===== src/rtl/logic_4099.sv =====
`default_nettype none
// ============================================================================
// Module   : logic_4099
// Purpose  : Cycle-based emulation of the CMOS 4099 8-bit addressable latch.
//            Asynchronous board pins are synchronized, then decoded each cycle.
// Revision : 1.0 - initial release
// ============================================================================
module logic_4099 #(
    parameter int ADDR_W      = 3,
    parameter int SYNC_STAGES = 2
) (
    input  logic                   CLK,
    input  logic                   RST,
    input  logic                   D,
    input  logic                   WD,
    input  logic                   RESET,
    input  logic [ADDR_W-1:0]      A,
    output logic [2**ADDR_W-1:0]   Q
);

    localparam int c_IN_W  = ADDR_W + 3;
    localparam int c_NUM_Q = 2**ADDR_W;

    logic [c_IN_W-1:0]  w_pins;
    logic [c_IN_W-1:0]  w_samp;
    logic               w_s_reset;
    logic               w_s_wd;
    logic               w_s_d;
    logic [ADDR_W-1:0]  w_s_a;
    logic [c_NUM_Q-1:0] w_q_next;
    logic [c_NUM_Q-1:0] r_q;

    // All pins share one pipeline so they remain mutually aligned.
    assign w_pins = {RESET, WD, D, A};

    generate
        if (SYNC_STAGES == 0) begin : g_nosync
            assign w_samp = w_pins;
        end else begin : g_sync
            logic [SYNC_STAGES-1:0][c_IN_W-1:0] r_sync;

            always_ff @(posedge CLK) begin
                if (RST) begin
                    r_sync <= '0;
                end else begin
                    r_sync[0] <= w_pins;
                    for (int i = 1; i < SYNC_STAGES; i++) begin
                        r_sync[i] <= r_sync[i-1];
                    end
                end
            end

            assign w_samp = r_sync[SYNC_STAGES-1];
        end
    endgenerate

    assign w_s_reset = w_samp[c_IN_W-1];
    assign w_s_wd    = w_samp[c_IN_W-2];
    assign w_s_d     = w_samp[ADDR_W];
    assign w_s_a     = w_samp[ADDR_W-1:0];

    // Mode is re-decoded every cycle; only Q carries state.
    always_comb begin
        w_q_next = r_q;
        case ({w_s_reset, w_s_wd})
            2'b00: begin
                w_q_next[w_s_a] = w_s_d;
            end
            2'b01: begin
                w_q_next = r_q;
            end
            2'b10: begin
                w_q_next        = '0;
                w_q_next[w_s_a] = w_s_d;
            end
            default: begin
                w_q_next = '0;
            end
        endcase
    end

    always_ff @(posedge CLK) begin
        if (RST) begin
            r_q <= '0;
        end else begin
            r_q <= w_q_next;
        end
    end

    assign Q = r_q;

endmodule
`default_nettype wire


===== config.mk =====
export PLATFORM = ihp-sg13g2
export DESIGN_NAME = logic_4099
export DESIGN_NICKNAME = d
export VERILOG_FILES = /design/src/rtl/logic_4099.sv
export SDC_FILE = /design/constraint.sdc
export NUM_CORES = 1
export LEC_CHECK = 0
export BUFFER_PORTS_ARGS = -buffer_cell sg13g2_buf_1
export CORE_UTILIZATION = 28
export DETAILED_ROUTE_END_ITERATION = 8
export PLACE_DENSITY = 0.58
export SLEW_MARGIN = 20
export SYNTH_ARGS = -nofsm -noshare
export SYNTH_HDL_FRONTEND = slang
export SYNTH_SLANG_ARGS = --single-unit

===== constraint.sdc =====
create_clock -name CLK -period 1.6 [get_ports CLK]
set_clock_uncertainty 0.05 [all_clocks]
set_input_delay 0.24 -clock CLK [delete_from_list [all_inputs] [get_ports CLK]]
set_output_delay 0.24 -clock CLK [all_outputs]
set_load 0.01 [all_outputs]

==> impl_metrics.env, run 1 <==
export IMPL_critical_path_arrival_ps=470
export IMPL_whs_endpoint="g_sync.r_sync[2]"
export IMPL_rsz0062_at_grt="no"
export IMPL_ys_seq_area_share_pct=67.50
export IMPL_final_cell_mix="dfrbpq_1, tiehi, buf_1, nor2b_1"
export IMPL_critPathBufInv=1
export IMPL_crit_path_end_kind="output port"
export IMPL_dp_cells=100
export IMPL_ioPinCount=16
export IMPL_overflow=0
export IMPL_slew_headroom_pct=92.03
export IMPL_hold_violations=0
export IMPL_p_per_area_nw_per_um2=534.4
export IMPL_grt_start_max_net_pins=9
export IMPL_path_delay_family="flip-flops"
export IMPL_r2r_cells=3
export IMPL_die_x_um=107
export IMPL_synth_top_cell_area_share_pct=67.50
export IMPL_cts_setup_buffers=0
export IMPL_status="finished clean"
export IMPL_syn_cell_area_um2=1452
export IMPL_antenna_found_initial=0
export IMPL_r2r_slack_ps=840
export IMPL_timing_rr_end="Q[7]"
export IMPL_clkSlewWorstSetupHoldPaths_ps=40
export IMPL_io_buffers=15
export IMPL_cpPeakStageDelay_ps=190
export IMPL_num_fill_cells=325
export IMPL_vias=466
export IMPL_post_route_period_util_pct=47.73
export IMPL_min_period_ps=763.6
export IMPL_drt_metal2_wl_um=869
export IMPL_final_cells=105
export IMPL_num_rows=18
export IMPL_first_iter_violations=14
export IMPL_antennaDiodeCount=0
export IMPL_worst_slew_pin_slew_ps=199.8
export IMPL_start_util_pct=29.83
export IMPL_synth_area_top_cells="dfrbpq_1, mux2_1, nor2b_1"
export IMPL_die_h_um=107
export IMPL_metal4_length_um=16
export IMPL_cts_root_buffer_cell="buf_4"
export IMPL_cts_buffers=5
export IMPL_ctsHoldBuffers=0
export IMPL_fin_nets=115
export IMPL_synthCells=66
export IMPL_grt_pass1_vias=498
export IMPL_viasPerCell=4.438
export IMPL_min_from="A[2]"
export IMPL_crit_type="reg -> out"
export IMPL_fmax_mhz=1310
export IMPL_drv_slew=0
export IMPL_place_congestion=0.4716
export IMPL_setup_tns_ps=0
export IMPL_drc=0
export IMPL_timing_rr_start="w_samp[1]"
export IMPL_drv_fanout=0
export IMPL_highest_layer="Metal4"
export IMPL_cts_max_level=2
export IMPL_crit_slowest_cell="dfrbpq_1"
export IMPL_synth_warnings=1
export IMPL_clockBufferDepth=2
export IMPL_worstPathRequired_ps=1310
export IMPL_core_um2=4866
export IMPL_irDropWorstVdd_mv=2.833
export IMPL_cts_tree="built"
export IMPL_track_usage_pct=2.470
export IMPL_drive_gt1_share_pct=7.619
export IMPL_setup_viol=0
export IMPL_crit_path_cell_trace="buf_1"
export IMPL_cts_num_sinks=20
export IMPL_drt_total_wl_mm=1.694
export IMPL_cts_resized=0
export IMPL_cp_start_kind="flop"
export IMPL_die_area_um2=11450
export IMPL_leakagePower_nw=197.3
export IMPL_syn_to_final_growth_pct=22.00
export IMPL_max_cap_violations=0
export IMPL_dr_pass1_iters=4
export IMPL_hold_class="in -> reg"
export IMPL_ys_types=13
export IMPL_ant_nets=0
export IMPL_crit_fanout=2
export IMPL_num_tap_cells=0
export IMPL_grt_pass1_wl_mm=2.836
export IMPL_synth_seq_cells=20
export IMPL_wl_metal3_um=807
export IMPL_wire_per_inst_um=16.13
export IMPL_insertion_delay_ps=190
export IMPL_avgSynthCellArea_um2=21.99
export IMPL_synth_area_leader_cell="dfrbpq_1"
export IMPL_whs_path_depth=2
export IMPL_power_uw=946.4
==> state kept, by name, indices dropped and copies added (netlist names) <==
register,cells
Q,8
g_sync.r_sync,6
w_samp,6
==> cell type report <==
type | count | area [um^2] | area share [%]
sequential | 20 | 979.8 | 55.33
multi-input combinational | 44 | 457.2 | 25.82
tie | 20 | 145.2 | 8.197
timing repair buffer | 16 | 116.1 | 6.557
clock buffer | 5 | 72.58 | 4.098
==> cell usage after synthesis <==
library cell / number
dfrbpq_1: 20
nor2b_1: 14
and2_1: 7
mux2_1: 7
nand2_1: 7
nand3_1: 2
nor2_1: 2
nor2b_2: 2
buf_1: 1
nor2_2: 1
nor4_1: 1
o21ai_1: 1
tiehi: 1
==> routing by layer <==
metal	track usage, %	up-vias
Metal2	5.739	174
Metal1	-	288
Metal4	0	0
Metal5	0	-
Metal3	4.301	4
==> cells by family after synthesis <==
kind of cell    synth area share (%)
flops                          67.50
mux                            8.750
compound gates                0.6250
simple gates                   22.12
buf+inv                       0.5000
other cells                   0.5000
==> where the power goes <==
group,internal [mW],switching [mW]
clock,0.115,0.105
sequential,0.691,0.00390
combinational,0.0152,0.0170
total,0.821,0.126
==> worst max-delay path by stage <==
stage	start	end	slack, ps	cells after the start
after floorplan	w_samp[1]	Q[7]	900	3
after global placement	RST	Q[4]	690	4
after detailed placement	RST	Q[5]	670	4
after CTS	Q[5]	Q[5]	810	1
after global routing	Q[5]	Q[5]	790	1
final	Q[5]	Q[5]	840	1
==> through the flow <==
stage | instance area (um^2) | utilization (%) | hold WS (ps) | setup slack (ps)
6_report | 1771 | 36.39 | 146.4 | 836.4
5_1_grt | 1771 | 36.39 | 136.8 | 788.7
3_5_place_dp | 1698 | 34.90 | 198.3 | 667.1
4_1_cts | 1771 | 36.39 | 139.4 | 814.2
3_3_place_gp | 1698 | 34.90 | 197.7 | 693.0
2_1_floorplan | 1589 | - | 193.2 | 898.1
(Power assumes the default switching activity.)
==> run 2: changes to the inputs <==
- ABC_AREA: default -> 1
- PLACE_DENSITY: 0.58 -> 0.57
- clock period: 1.6 -> 0.8 ns (I/O delays scaled with it)
==> run 2 against run 1 <==
Against the previous run: synthesized area increased by 8.1%; critical path type is now reg -> reg; sequential share of layout area decreased by 4.9 points; non-clock buffer count up 5; largest power group unchanged; count of clock-buffer cells in the layout stayed put.
==> impl_metrics.env, run 2 <==
export IMPL_swShare_pct=14.09
export IMPL_core_um2=5343
export IMPL_wl_metal3_um=885
export IMPL_irDropWorstVdd_mv=6.388
export IMPL_hold_violations=0
export IMPL_largest_register_ffs=8
export IMPL_cp_start_kind="flop"
export IMPL_metal4_length_um=55
export IMPL_rsz0062_at_grt="yes"
export IMPL_worstPathRequired_ps=820
export IMPL_yosys_mux_area_fraction_pct=0
export IMPL_min_period_ps=751.5
export IMPL_ant_nets=0
export IMPL_synth_xor_area_share_pct=0
export IMPL_crit_fanout=8
export IMPL_p_comb_share_pct=5.1
export IMPL_synth_common_cells="dfrbpq_1, nor2b_1, nand2_1"
export IMPL_p_int_mw=1.671
export IMPL_synthCells=88
export IMPL_dr_pass1_iters=4
export IMPL_cts_buffers=5
export IMPL_worst_slew_pin_slew_ps=142.2
export IMPL_fmax_mhz=1331
export IMPL_whs_ps=29.15
export IMPL_drt_metal2_wl_mm=1.193
export IMPL_insertion_delay_ps=190
export IMPL_drc=0
export IMPL_antennaDiodeCount=0
export IMPL_final_cells=132
export IMPL_crit_type="reg -> reg"
export IMPL_viasPerCell=4.818
export IMPL_synth_compound_area_share_pct=7.975
export IMPL_place_congestion=0.4717
export IMPL_cts_tree="built"
export IMPL_ys_types=18
export IMPL_die_x_um=109.9
export IMPL_drt_total_wl_mm=2.134
export IMPL_final_cell_mix="tiehi, buf_1, dfrbpq_1, nor2b_1, nand2_1"
export IMPL_critical_path_arrival_ps=770
export IMPL_grt_pass1_wl_mm=3.621
export IMPL_crit_path_start="w_samp[1]"
export IMPL_crit_path_end_kind="flop"
export IMPL_clockBufferDepth=2
export IMPL_die_h_um=109.9
export IMPL_dp_hpwl_mm=1.680
export IMPL_start_util_pct=29.37
export IMPL_timing_rr_end="Q[0]"
export IMPL_num_tap_cells=0
export IMPL_cp_endpoint="Q[0]"
export IMPL_synth_seq_cells=20
export IMPL_die_area_um2=12070
export IMPL_r2r_cells=4
export IMPL_synthSimpleGateAreaFrac_pct=25.55
export IMPL_max_cap_violations=0
export IMPL_syn_to_final_growth_pct=24.51
export IMPL_cts_root_buffer_cell="buf_4"
export IMPL_synth_comb_area_leader="simple AND/OR/NAND/NOR gates"
export IMPL_ctsHoldBuffers=0
export IMPL_synth_area_leader_cell="dfrbpq_1"
export IMPL_synth_warnings=1
export IMPL_track_usage_pct=2.835
export IMPL_setup_viol=0
export IMPL_fin_nets=142
export IMPL_synth_most_common_cell="dfrbpq_1"
export IMPL_grt_start_max_net_pins=9
export IMPL_status="finished clean"
export IMPL_leakagePower_nw=215.8
export IMPL_p_per_area_nw_per_um2=995.7
export IMPL_ioPinCount=16
export IMPL_synth_ff_type="dfrbpq_1"
export IMPL_timing_rr_start="w_samp[1]"
export IMPL_grt_pass1_vias=632
export IMPL_overflow=0
export IMPL_power_mw=1.946
export IMPL_synth_area_top_cells="dfrbpq_1, nor2b_1, nand2_1"
export IMPL_first_iter_violations=17
export IMPL_drive_gt1_share_pct=13.64
export IMPL_synth_top_cell_area_share_pct=62.43
export IMPL_r2r_slack_ps=50
export IMPL_vias=636
export IMPL_clock_power_share_pct=22.4
export IMPL_clkSlewWorstSetupHoldPaths_ps=40
export IMPL_antenna_found_initial=0
export IMPL_power_switching_uw=274.1
export IMPL_mostFrequentLayoutCell="tiehi"
export IMPL_syn_cell_area_um2=1569
export IMPL_drv_slew=0
export IMPL_drv_fanout=0
export IMPL_dp_cells=125
export IMPL_avgSynthCellArea_um2=17.83
export IMPL_cts_max_level=2
export IMPL_slew_headroom_pct=94.33
export IMPL_ys_seq_area_share_pct=62.43
export IMPL_num_rows=19
export IMPL_wire_per_inst_um=16.17
export IMPL_post_route_period_util_pct=93.93
export IMPL_io_buffers=15
export IMPL_power_frac_seq_pct=72.5
export IMPL_hold_class="in -> reg"
export IMPL_cts_num_sinks=20
[run 2: cell types whose count changed in the layout (fill, tap and decap cells not counted), moves of 4 or more]
cell / change
and2_1: -7
inv_1: +4
o21ai_1: +5
a21oi_1: +5
mux2_1: -7
nor2_1: +5
[run 2: cells by family (layout without fill, tap and decap cells)]
kind of cell / after synthesis / in the layout
AOI/OAI and AO/OA: 13 / 13
DFF: 20 / 20
other: 1 / 20
buffers and inverters: 8 / 33
and+or+nand+nor: 46 / 46
[run 2: layer usage]
metal	vias to the layer above	GRT usage, %	part of all wire, %
Metal1	371	-	-
Metal2	253	7.554	56
Metal3	12	4.231	41
Metal4	0	0	2.6
Metal5	-	0	0
[run 2: power by group through the flow]
stage	Sequential, mW	Combinational, mW	Clock, mW
after global routing	1.41	0.115	0.505
after floorplan	1.42	0.0606	0
after CTS	1.41	0.0959	0.462
after detailed placement	1.42	0.0958	0
after global placement	1.42	0.0942	0
final	1.41	0.100	0.436
[run 2: worst min-delay path by stage]
stage	cells past startpoint	start	slack, ps	end
floorplan	1	RST	120	Q[2]
global placement	1	g_sync.r_sync[4]	200	w_samp[4]
detailed placement	1	g_sync.r_sync[0]	200	w_samp[0]
CTS	2	D	20	g_sync.r_sync[3]
global route	2	D	20	g_sync.r_sync[3]
finish	2	A[1]	30	g_sync.r_sync[1]
[run 2: critical path: stages, from the launching register on]
cell	delay, ps
dfrbpq_2	220
nor2_1	100
nand3_1	120
buf_1	90
a21oi_1	60
[run 2: through the flow]
stage	instance area (um^2)	utilization (%)	TNS [ps]	worst slack [ps]
floorplan	1707	-	0	68.32
CTS	1929	36.10	0	16.21
global placement	1856	34.74	0	24.69
finish	1954	36.57	0	48.54
global route	1954	36.57	-33.84	-17.86
detailed placement	1856	34.74	0	21.38
[run 2: final cells by class]
type | count | area, um^2
inverter | 7 | 50.80
sequential | 20 | 985.2
clock buffer | 5 | 72.58
fill | 360 | 3389
tie | 20 | 145.2
timing repair buffer | 21 | 170.6
multi-input combinational | 59 | 529.8
[run 2: repair_timing]
item                                    in CTS  in global routing
setup buffers                                0                  2
endpoints found under the setup margin       0                  7
resized for setup                            0                  5
==> run 3: changes to the inputs <==
- CORE_ASPECT_RATIO: default -> 1.2
==> run 3 against run 2 <==
Against the previous run: sequential share of layout area up 0.28 points; first-iteration DRC count increased by 53%; setup slack got worse by 8.1 ps; wire length is 5.4% higher; cell area down 0.19%; via count decreased by 0.47%; global-route usage grew 0.10 points; critical path depth increased by 1; utilization down 0.27 points; sequential power about the same.
==> impl_metrics.env, run 3 (synthesized netlist as in run 2, its figures left out) <==
export IMPL_status="finished clean"
export IMPL_track_usage_pct=2.938
export IMPL_viasPerCell=4.759
export IMPL_worst_slew_pin_slew_ps=153.5
export IMPL_hold_class="in -> reg"
export IMPL_timing_rr_end="Q[1]"
export IMPL_final_core_util_pct=36.31
export IMPL_whs_path_depth=2
export IMPL_cts_tree="built"
export IMPL_antennaDiodeCount=0
export IMPL_min_period_ps=759.5
export IMPL_clockBufferDepth=2
export IMPL_dr_pass1_iters=5
export IMPL_wire_per_inst_um=16.91
export IMPL_place_congestion=0.4725
export IMPL_num_rows=21
export IMPL_final_cell_mix="buf_1, tiehi, nor2b_1, dfrbpq_1, nand2_1"
export IMPL_num_tap_cells=0
export IMPL_grt_pass1_wl_mm=3.736
export IMPL_cp_start_kind="flop"
export IMPL_drv_slew=0
export IMPL_slew_headroom_pct=93.88
export IMPL_p_per_area_nw_per_um2=996.2
export IMPL_dp_hpwl_mm=1.701
export IMPL_cts_max_level=2
export IMPL_core_um2=5372
export IMPL_cts_buffers=5
export IMPL_r2r_cells=5
export IMPL_crit_path_end_kind="flop"
export IMPL_first_iter_violations=26
export IMPL_leakagePower_nw=217.4
export IMPL_timing_rr_start="w_samp[0]"
export IMPL_antenna_found_initial=0
export IMPL_setup_viol=0
export IMPL_crit_type="reg -> reg"
export IMPL_die_h_um=117.0
export IMPL_drc=0
export IMPL_multi_input_area_um2=533.4
export IMPL_regArea_um2=988.8
export IMPL_critical_path_arrival_ps=780
export IMPL_cts_num_sinks=20
export IMPL_crit_fanout=7
export IMPL_insertion_delay_ps=180
export IMPL_clkSlewWorstSetupHoldPaths_ps=40
export IMPL_fin_nets=143
export IMPL_drive_gt1_share_pct=14.29
export IMPL_critPathBufInv=1
export IMPL_irDropWorstVdd_mv=5.957
export IMPL_hold_violations=0
export IMPL_grt_pass1_vias=627
export IMPL_fmax_mhz=1317
export IMPL_cpPeakStageDelay_ps=200
export IMPL_drv_fanout=0
export IMPL_ctsHoldBuffers=0
export IMPL_post_route_period_util_pct=94.94
export IMPL_worstPathRequired_ps=820
export IMPL_max_cap_violations=0
export IMPL_path_delay_family="simple AND/OR/NAND/NOR gates"
export IMPL_cts_root_buffer_cell="buf_4"
export IMPL_crit_slowest_cell="dfrbpq_2"
export IMPL_ioPinCount=16
export IMPL_rsz0062_at_grt="yes"
export IMPL_whs_endpoint="g_sync.r_sync[0]"
export IMPL_syn_to_final_growth_pct=24.28
export IMPL_overflow=0
export IMPL_setup_tns_ps=0
export IMPL_io_buffers=15
export IMPL_die_x_um=103.3
export IMPL_start_util_pct=29.21
export IMPL_grt_start_max_net_pins=9
export IMPL_ant_nets=0
export IMPL_vias=633
export IMPL_min_from="A[0]"
export IMPL_crit_path_cell_trace="inv_4 -> nor2_2 -> nand2_1 -> o21ai_1 -> a21oi_1"
export IMPL_r2r_slack_ps=40
export IMPL_largest_register_ffs=8
export IMPL_drt_total_wl_mm=2.249
export IMPL_mostFrequentLayoutCell="buf_1"
export IMPL_num_fill_cells=359
export IMPL_die_area_um2=12090
==> run 3: changes by cell type in the layout (fill, tap and decap cells not counted), sizes merged <==
cell / change
buf: +1
==> run 3: worst max-delay path by stage <==
stage / slack, ps / to / startpoint / cells after the start
floorplan: 70 / Q[6] / w_samp[3] / 5
global placement: 30 / Q[6] / w_samp[1] / 5
detailed placement: 10 / Q[6] / w_samp[1] / 5
CTS: 10 / Q[6] / w_samp[4] / 5
global route: -10 / Q[4] / w_samp[2] / 5
finish: 40 / Q[1] / w_samp[0] / 5
==> run 3: timing repair <==
action	CTS	global route
setup endpoints to repair	1	7
cloned	0	0
resized for setup	1	7
pin swaps	0	3
setup buffers	0	4
==> run 3: worst reg2reg max path: cells and delay by family (launching register included) <==
family / cells / stage delay (ps)
and+or+nand+nor: 2 / 210
DFF: 1 / 200
buffers and inverters: 1 / 40
AOI/OAI and AO/OA: 2 / 140
==> run 3: area by class of cell <==
| type | count | share of cell area [%] |
|---|---|---|
| clock buffers | 5 | 3.721 |
| repair buffers | 22 | 8.186 |
| inverters | 7 | 2.605 |
| multi-input cells | 59 | 27.35 |
| tie cells | 20 | 7.442 |
| flip-flops and latches | 20 | 50.70 |
==> run 3: layer usage <==
layer | wire length [um] | GRT usage, % | share of wire (%)
Metal5 | 9 | 0 | 0.40
Metal4 | 52 | 0 | 2.3
Metal3 | 956 | 4.733 | 43
Metal2 | 1230 | 7.335 | 55
==> run 3: power by group <==
group | internal, mW | total, mW | switching [mW]
clock | 0.229 | 0.435 | 0.206
sequential | 1.40 | 1.41 | 0.0148
combinational | 0.0430 | 0.0968 | 0.0538
==> run 3: stage by stage <==
step	power (mW)	cell area [um^2]	setup slack (ps)	hold slack [ps]	std cells
floorplan	1.483	1707	68.32	122.7	107
CTS	1.959	1905	12.69	19.93	129
global placement	1.510	1831	28.46	197.7	124
finish	1.943	1950	40.47	26.15	133
detailed placement	1.513	1831	11.91	197.8	124
global route	2.026	1950	-11.88	20.23	133
